$ cat src/rtl/shift_receiver.sv
// Purpose: serial-to-parallel receiver; assembles MSB-first frames of bitLength bits into a parallel word.
// Latency: word and dataValid update on the edge sampling the final bit (bitLength+1 edges from frameStart with continuous strobes).
// Backpressure: valid/ack handshake; a word completing while the previous one is unacknowledged is dropped and overrun latches.
module shift_receiver #(
    parameter int bitLength = 8
) (
    input  logic                 shiftClk,
    input  logic                 reset,
    input  logic                 frameStart,
    input  logic                 shiftEnabled,
    input  logic                 serialIn,
    input  logic                 dataAck,
    output logic [bitLength-1:0] dataBus,
    output logic                 dataValid,
    output logic                 busy,
    output logic                 overrun
);

    localparam int cntWidth = $clog2(bitLength);
    localparam logic [cntWidth-1:0] lastBit = cntWidth'(bitLength - 1);

    typedef enum logic {
        IDLE  = 1'b0,
        SHIFT = 1'b1
    } state_t;

    state_t state;
    state_t nextState;

    // Only bitLength-1 bits are ever held: the final bit goes straight from serialIn into the word.
    logic [bitLength-2:0] shiftReg;
    logic [cntWidth-1:0]  bitCount;
    logic                 wordDone;
    logic [bitLength-1:0] word;

    // Completion: a sampled strobe on the last bit, unless a coincident frameStart aborts the frame.
    always_comb begin
        word     = {shiftReg, serialIn};
        wordDone = (state == SHIFT) && !frameStart && shiftEnabled && (bitCount == lastBit);
    end

    // State register.
    always_ff @(posedge shiftClk) begin
        if (reset) begin
            state <= IDLE;
        end else begin
            state <= nextState;
        end
    end

    // Next-state logic: frameStart enters (or restarts) SHIFT, completion returns to IDLE.
    always_comb begin
        nextState = state;
        case (state)
            IDLE:    if (frameStart) nextState = SHIFT;
            SHIFT:   if (frameStart) nextState = SHIFT;
                     else if (wordDone) nextState = IDLE;
            default: nextState = IDLE;
        endcase
    end

    // Output logic: busy is a direct decode of the state register.
    always_comb begin
        busy = (state == SHIFT);
    end

    // Frame capture: clear on frameStart, shift one bit per strobe while in SHIFT.
    always_ff @(posedge shiftClk) begin
        if (reset) begin
            shiftReg <= '0;
            bitCount <= '0;
        end else if (frameStart) begin
            shiftReg <= '0;
            bitCount <= '0;
        end else if ((state == SHIFT) && shiftEnabled) begin
            shiftReg <= word[bitLength-2:0];
            if (bitCount == lastBit) begin
                bitCount <= '0;
            end else begin
                bitCount <= bitCount + cntWidth'(1);
            end
        end
    end

    // Delivery and handshake: a completion with a coincident ack replaces the word without a low cycle.
    always_ff @(posedge shiftClk) begin
        if (reset) begin
            dataBus   <= '0;
            dataValid <= 1'b0;
            overrun   <= 1'b0;
        end else if (wordDone) begin
            if (!dataValid || dataAck) begin
                dataBus   <= word;
                dataValid <= 1'b1;
            end else begin
                overrun <= 1'b1;
            end
        end else if (dataValid && dataAck) begin
            dataValid <= 1'b0;
        end
    end

endmodule

$ cat config.mk
export PLATFORM = asap7
export DESIGN_NAME = shift_receiver
export DESIGN_NICKNAME = d
export VERILOG_FILES = /design/src/rtl/shift_receiver.sv
export SDC_FILE = /design/constraint.sdc
export NUM_CORES = 1
export LEC_CHECK = 0
export BUFFER_PORTS_ARGS = -buffer_cell BUFx4_ASAP7_75t_R
export CAP_MARGIN = 20
export CELL_PAD_IN_SITES_DETAIL_PLACEMENT = 0
export CELL_PAD_IN_SITES_GLOBAL_PLACEMENT = 1
export CORE_ASPECT_RATIO = 1.25
export CORE_MARGIN = 1.5
export CORE_UTILIZATION = 34
export CORNER = TC
export CTS_CLUSTER_SIZE = 25
export DETAILED_ROUTE_END_ITERATION = 10
export PLACE_DENSITY = 0.71
export RECOVER_POWER = 100
export SYNTH_ARGS = -nofsm -noshare
export SYNTH_HDL_FRONTEND = slang
export SYNTH_SLANG_ARGS = --single-unit
$ cat constraint.sdc
# times in ps, capacitances in fF
create_clock -name shiftClk -period 525 [get_ports shiftClk]
set_input_delay 105 -clock shiftClk [delete_from_list [all_inputs] [get_ports shiftClk]]
set_output_delay 105 -clock shiftClk [all_outputs]
set_load 0.5 [all_outputs]
==> impl_results.md, run 1 <==
* Status: complete, no violations
* Seq cells post-synth at 21
* Placed Area at 15.06 µm²
* Uppermost layer routed: M5
* M2 wire length at 78 µm
* Xor and xnor area share after synthesis at 2.564%
* Vias at 796
* Syn Area/Cell at 0.1345 µm²
* First-pass GRT wire length at 339 µm
* Synthesized Nets at 99
* Post-detail-place hpwl at 149.4 µm
* Setup slack after placement at 189.5 ps
* Worst-path maximum fanout at 11
* Final nets at 117
* Compound-Gate Fraction of Synth Area at 17.60%
* Num CTS Buffers at 3
* Clk Latency, worst-skew pair at 46 ps
* Hold Path Class: reg -> reg
* CP top delay family: flip-flops
* RSZ-0062 raised after global routing: false
* Vias in the first global route at 777
* Design Power at 0.07526 mW
* Adder-Cell Fraction of Synth Area at 0%
* Die extent in y at 9.781 µm
* Hold_buf cts at 0
* Slew at the pin closest to its max-slew limit at 133.3 ps
* CTS resizes at 0
* M4 wire len at 11 µm
* Yosys warning total at 1
* Final instance area at 15.34 µm²
* Drt drc at 0
* Min Clock Period, post-route at 309.5 ps
* Antenna diode count at 0
* Clock skew at 4.028 ps
* Gr usage total at 3.197%
* Die Span X at 8.425 µm
* Slew HR at 58.33%
* CP Capture Type: output port
* Fmax at 3231 MHz
* Simple-gate area share of the yosys netlist at 19.93%
* Peak VDD IR at 1.551 mV
* Crit share post-route at 58.94%
* Area grow syn2layout at 22.61%
* CP Cell Sequence: INVx1, BUFx4
* Clock root buffer: BUFx2
* Crit path DAT at 204 ps
* IO Port Bufs at 16
* Hold Path Origin: overrun
* GP Congestion at 0.4815
* Cell Pwr Density at 4907 nW/µm²
* Clock Pin Slew Worst Setup and Hold Paths at 33 ps
* Final setup fails at 0
* Req. time, crit path at 420 ps
* Pins over their slew limit at 0
* Static Leak at 14.33 nW
* Critical path buffer and inverter count at 2
* Fin. Hold Viols at 0
* WL/cell at 1.241 µm
* Num ports at 17
* Startpoint types: flip-flop
* Largest family of logic cells by synthesized area: simple AND/OR/NAND/NOR gates
* # Max-Cap Violations at 0
* Detailed Route WL at 196 µm
* RR Startpoint: bitCount[0]
* Sequential area share after synthesis at 48.95%
* Layout cell share with drive strength beyond 1 at 38.18%
* Post-route setup TNS at 0 ps
* H-tree depth at 1
* Library cells used by synthesis at 18
* Total gr overflow at 0
* M3 wire length at 97 µm
* Initial Utilization at 35.75%
* Site Rows at 24
* Iter 0 DRT Violations at 32
* Setup repair bufs after CTS at 0
* # clock sinks at 21
* Critical path type: reg -> out
* Fin Hold WS at 52.60 ps
* Die Area at 82.40 µm²
* DRT antenna net count at 0
* Fin worst setup slack at 215.5 ps
* DR vias/cell at 5.038
* Largest net degree at the start of global routing at 17
* Crit-path slowest cell: DFFHQNx1
* Netlist Area Pre-Place at 12.51 µm²
* Core area at 34.99 µm²
* CP startpoint: busy
* Post-synthesis cell count at 93
* Dpl cells at 154
* CP peak stage delay at 89 ps
* DR pass1 iterations at 2
* CTS max path bufs at 2
* CTS tree: built
* Finished Layout Cells at 158
* Final core occ at 43.83%
[cells in the mapped netlist]
| library cell | count | area [µm²] |
|---|---|---|
| DFFHQNx1 | 21 | 6.124 |
| INVx1 | 19 | 0.8311 |
| OA211x2 | 16 | 1.866 |
| NAND2x1 | 9 | 0.7873 |
| OR3x1 | 9 | 0.7873 |
| AND2x2 | 3 | 0.2624 |
| NOR2x1 | 3 | 0.2624 |
| OR4x1 | 3 | 0.3062 |
| AND3x1 | 1 | 0.08748 |
| AOI21x1 | 1 | 0.1166 |
| BUFx12f | 1 | 0.2624 |
| BUFx2 | 1 | 0.07290 |
| BUFx6f | 1 | 0.1458 |
| INVx2 | 1 | 0.05832 |
| OA21x2 | 1 | 0.1021 |
| OAI21x1 | 1 | 0.1166 |
| XNOR2x2 | 1 | 0.1604 |
| XOR2x2 | 1 | 0.1604 |
[layout by cell type, fill, tap and decap left out]
| cell type | synthesis | final |
|---|---|---|
| XNOR2x2 | 1 | 1 |
| OR4x1 | 3 | 3 |
| AND2x2 | 3 | 3 |
| DFFHQNx1 | 21 | 21 |
| NAND2x1 | 9 | 9 |
| OA21x2 | 1 | 1 |
| OR3x1 | 9 | 9 |
| OAI21x1 | 1 | 1 |
| NOR2x1 | 3 | 3 |
| BUFx4 | 0 | 16 |
| OA211x2 | 16 | 16 |
| INVx1 | 19 | 20 |
| AOI21x1 | 1 | 1 |
| XOR2x2 | 1 | 1 |
| BUFx2 | 1 | 4 |
| AND3x1 | 1 | 1 |
[state kept, by name, summed over array words and instances, names as in the netlist]
name	flops
overrun	1
dataValid	1
bitCount	3
busy	1
shiftReg	7
dataBus	8
[logic make-up after synthesis]
group / after synthesis
AND/OR/NAND/NOR: 28
buffers and inverters: 23
flip-flops: 21
AO/OA/AOI/OAI: 19
XOR/XNOR: 2
[metal layers]
layer / up-vias / track usage (%)
M5: 0 / 1.515
M6: 0 / 0
M7: - / 0
M1: 340 / -
M2: 422 / 6.898
M4: 13 / 1.275
M3: 21 / 5.964
[path summary, 6_finish.rpt]
kind | endpoint | slack (ps) | depth (start not counted)
max reg2reg | dataBus[6] | 253 | 4
min | overrun | 53 | 1
max | busy | 216 | 2
min reg2reg | overrun | 53 | 1
[power breakdown]
group / switching [mW] / internal, mW / total, mW / leakage [nW]
Sequential: 0.000692 / 0.0478 / 0.0485 / 4.62
Combinational: 0.00262 / 0.00275 / 0.00538 / 9.45
Clock: 0.0136 / 0.00780 / 0.0214 / 0.273
Total: 0.0169 / 0.0583 / 0.0753 / 14.3
[layout make-up]
type | count | area (µm²)
fillers | 204 | 19.65
flip-flops and latches | 21 | 6.124
multi-input cells | 49 | 5.016
repair buffers | 16 | 1.633
well taps | 48 | 1.400
inverters | 20 | 0.8748
clock buffers | 4 | 0.2916
No activity file was read; power rests on OpenSTA's default activity.
==> run 2: changes to the inputs <==
- PLACE_DENSITY: 0.71 -> 0.74
- clock period: 525 -> 252 ps (I/O delays scaled with it)
==> impl_results.md, run 2 (synthesized netlist as in run 1, its figures left out) <==
* Worst reg2reg path depth at 5
* Largest register FFs at 8
* Clock Pin Slew Worst Setup and Hold Paths at 35 ps
* Clock root buffer: BUFx2
* Req. time, crit path at 289 ps
* Min Clock Period, post-route at 234.4 ps
* Core area at 34.99 µm²
* Final core occ at 45.13%
* Most frequent cells in the layout: DFFHQNx1 (21), INVx1 (19), OA211x2 (16), BUFx4 (16)
* Pins over their slew limit at 0
* Area grow syn2layout at 26.22%
* Hold_buf cts at 0
* Most common cell after layout, fill and taps aside: DFFHQNx1
* Antenna diode count at 0
* RSZ-0062 raised after global routing: false
* CTS tree: built
* Final instance area at 15.79 µm²
* GP Congestion at 0.4892
* Setup repair bufs after CTS at 0
* Slew at the pin closest to its max-slew limit at 57.54 ps
* CP Capture Type: flip-flop
* Layout cell share with drive strength beyond 1 at 40.71%
* Hold Path Origin: reset
* Dpl cells at 157
* IO Port Bufs at 16
* Largest net degree at the start of global routing at 17
* CTS max path bufs at 2
* Fin. Hold Viols at 0
* DR vias/cell at 4.907
* Hold Path Depth at 2
* M3 wire length at 91 µm
* DRT antenna net count at 0
* Biggest register: dataBus
* Crit share post-route at 93.03%
* Total gr overflow at 0
* Fin Hold WS at 15.49 ps
* Die Area at 82.40 µm²
* Worst-path maximum fanout at 16
* Critical path type: reg -> reg
* Peak VDD IR at 4.070 mV
* Final nets at 120
* Vias in the first global route at 805
* # Max-Cap Violations at 0
* WL/cell at 1.193 µm
* Num ports at 17
* Worst reg2reg endpoint: dataBus[1]
* Fmax at 4266 MHz
* H-tree depth at 1
* Drt drc at 0
* Die Span X at 8.425 µm
* First-pass GRT wire length at 328 µm
* Startpoint types: flip-flop
* Clk Latency, worst-skew pair at 47 ps
* Num CTS Buffers at 3
* Iter 0 DRT Violations at 15
* # clock sinks at 21
* Placed Area at 15.38 µm²
* Post-route setup TNS at 0 ps
* M4 wire len at 21 µm
* Min-Delay Endpoint: overrun
* Vias at 790
* Status: complete, no violations
* CTS resizes at 0
* Gr usage total at 3.052%
* Initial Utilization at 35.75%
* RR Startpoint: bitCount[1]
* Site Rows at 24
* Flop-to-flop setup slack at 18 ps
* Finished Layout Cells at 161
* Clock skew at 4.263 ps
* Static Leak at 15.26 nW
* M2 wire length at 73 µm
* Die extent in y at 9.781 µm
* Hold Path Class: in -> reg
* Detailed Route WL at 192 µm
* Final setup fails at 0
* Slew HR at 82.02%
* Regs by FF count: dataBus: 8 flops, shiftReg: 7 flops, bitCount: 3 flops
* Cell Pwr Density at 10910 nW/µm²
* Post-detail-place hpwl at 150.1 µm
* Crit path DAT at 271 ps
* DR pass1 iterations at 2
run 2: cell types whose count changed in the layout (fill, tap and decap cells not counted):
cell    previous run  this run
INVx2              0         1
INVx1             20        19
BUFx10             0         1
BUFx3              0         1
BUFx6f             0         1
run 2: worst max path at each step:
stage                 from    endpoint  slack, ps  cells past startpoint
2_1_floorplan  bitCount[0]  dataBus[1]         11                      6
3_3_place_gp    frameStart  dataBus[1]          7                      6
3_5_place_dp    frameStart  dataBus[1]          6                      6
4_1_cts        bitCount[1]  dataBus[1]         20                      5
5_1_grt        bitCount[1]  dataBus[0]         14                      5
6_report       bitCount[1]  dataBus[1]         18                      5
run 2: cell type report:
| class | count | area, µm² |
|---|---|---|
| inverter | 20 | 0.8894 |
| timing repair buffer | 19 | 1.939 |
| sequential | 21 | 6.124 |
| tap | 48 | 1.400 |
| fill | 193 | 19.20 |
| clock buffer | 4 | 0.4228 |
| multi-input combinational | 49 | 5.016 |
run 2: worst max-delay path: stages, from the launching register on:
cell      delay (ps)
DFFHQNx1          68
OR4x1             44
OR4x1             42
BUFx6f            27
NAND2x1           13
OA211x2           28
run 2: metrics by stage:
| stage | setup WS [ps] | total power [mW] |
|---|---|---|
| 6_report | 17.57 | 0.1722 |
| 2_1_floorplan | 10.99 | 0.1124 |
| 3_3_place_gp | 6.547 | 0.1173 |
| 3_5_place_dp | 5.640 | 0.1174 |
| 4_1_cts | 19.57 | 0.1732 |
| 5_1_grt | 13.64 | 0.1763 |
run 2: report_power, final:
group          total (mW)  leakage, nW  switching (mW)  internal (mW)
clock              0.0594        0.512          0.0305         0.0289
combinational      0.0126         10.1         0.00630        0.00624
sequential          0.100         4.62        0.000824         0.0994
total               0.172         15.3          0.0376          0.135
run 2: layer usage:
layer	track usage [%]	vias up	part of all wire, %
M6	0	0	0
M4	1.938	9	11
M3	5.891	30	47
M1	-	346	-
M5	1.222	0	2.6
M7	0	-	0
M2	5.912	405	38
==> run 3: changes to the inputs <==
- CORE_UTILIZATION: 34 -> 38
- PLACE_DENSITY: 0.74 -> 0.8
==> impl_results.md, run 3 (synthesized netlist as in run 1, its figures left out) <==
* Status: complete, no violations
* Detailed Route WL at 193 µm
* Num CTS Buffers at 3
* Slew at the pin closest to its max-slew limit at 58.33 ps
* First-pass GRT wire length at 318 µm
* Final setup fails at 0
* Flop-to-flop setup slack at 19 ps
* Peak VDD IR at 4.627 mV
* Crit share post-route at 92.40%
* Initial Utilization at 39.69%
* Area grow syn2layout at 24.71%
* WL/cell at 1.214 µm
* Dpl cells at 155
* H-tree depth at 1
* Clock root buffer: BUFx2
* CTS resizes at 0
* RR Startpoint: bitCount[1]
* Most common cell after layout, fill and taps aside: DFFHQNx1
* CTS max path bufs at 2
* # clock sinks at 21
* Clock Pin Slew Worst Setup and Hold Paths at 35 ps
* DR pass1 iterations at 3
* GP Congestion at 0.5004
* Site Rows at 23
* Crit path DAT at 268 ps
* Largest net degree at the start of global routing at 17
* # Max-Cap Violations at 0
* Die extent in y at 9.414 µm
* Finished Layout Cells at 159
* Drt drc at 0
* Hold Path Class: in -> reg
* Most frequent cells in the layout: DFFHQNx1 (21), INVx1 (19), OA211x2 (16), BUFx4 (16)
* Gr usage total at 3.219%
* CTS tree: built
* Regs by FF count: dataBus: 8 flops, shiftReg: 7 flops, bitCount: 3 flops
* Fmax at 4295 MHz
* CP Capture Type: flip-flop
* Num ports at 17
* Pins over their slew limit at 0
* Layout fillers at 169
* Critical path endpoint: dataBus[5]
* Die Span X at 8.131 µm
* IO Port Bufs at 16
* Vias in the first global route at 745
* Slew HR at 81.77%
* Total gr overflow at 0
* Vias at 787
* Post-detail-place hpwl at 148.1 µm
* Antenna diode count at 0
* Critical path type: reg -> reg
* Hold Path Depth at 2
* Post-route setup TNS at 0 ps
* DRT antenna net count at 0
* Biggest register: dataBus
* Layout cell share with drive strength beyond 1 at 40.71%
* CP startpoint: bitCount[1]
* Fin. Hold Viols at 0
* Iter 0 DRT Violations at 41
* Final nets at 120
* Startpoint types: flip-flop
* Core area at 31.52 µm²
* Hold_buf cts at 0
* Req. time, crit path at 287 ps
* Largest register FFs at 8
* Clock skew at 3.548 ps
* Static Leak at 15.02 nW
* Worst-path maximum fanout at 16
* DR vias/cell at 4.950
* RSZ-0062 raised after global routing: false
* Die Area at 76.55 µm²
* Cell Pwr Density at 10110 nW/µm²
* Clk Latency, worst-skew pair at 46 ps
* Setup repair bufs after CTS at 0
* Worst reg2reg endpoint: dataBus[5]
* Min Clock Period, post-route at 232.8 ps
* Worst reg2reg path depth at 5
run 3: cell count changes in the layout (fill, tap and decap cells not counted):
cell    delta
BUFx10     -1
BUFx2      +1
run 3: worst min-delay path by stage:
| stage | endpoint | from |
|---|---|---|
| final | overrun | reset |
| after global routing | overrun | reset |
| after CTS | overrun | reset |
| after detailed placement | overrun | overrun |
| after global placement | overrun | overrun |
| after floorplan | overrun | reset |
run 3: routing by layer:
metal | wire length [µm] | vias up | GRT usage, %
M7 | 0 | - | 0
M6 | 0 | 0 | 0
M5 | 6 | 0 | 1.302
M4 | 14 | 13 | 1.858
M3 | 93 | 26 | 6.150
M2 | 77 | 402 | 6.426
M1 | - | 346 | -
run 3: per-stage QoR:
step                hold slack [ps]  power [mW]  utilization, %  instance area [µm²]  worst slack (ps)
finish                        16.14      0.1577           49.49                15.60             19.16
floorplan                     45.11      0.1124               -                12.51             10.99
global placement              52.90      0.1173           48.61                15.32             6.630
detailed placement            53.26      0.1174           48.61                15.32             5.229
global route                  13.79      0.1625           49.49                15.60             13.42
CTS                           15.23      0.1592           49.54                15.62             18.84
run 3: worst max-delay path, cell delays in order (launching register included):
cell and delay [ps]:
DFFHQNx1 67, OR4x1 44, OR4x1 42, BUFx6f 27
NAND2x1 13, OA211x2 28
run 3: power breakdown:
| group | switching (mW) | internal [mW] | total [mW] |
|---|---|---|---|
| sequential | 0.000765 | 0.0995 | 0.100 |
| combinational | 0.00634 | 0.00624 | 0.0126 |
| clock | 0.0286 | 0.0162 | 0.0449 |
| total | 0.0357 | 0.122 | 0.158 |
run 3: layout make-up:
class	instances	area (µm²)	area share (%)
inverter	20	0.8894	5.701
timing repair buffer	19	1.939	12.43
multi-input combinational	49	5.016	32.15
clock buffer	4	0.2916	1.869
sequential	21	6.124	39.25
tap	46	1.341	8.598
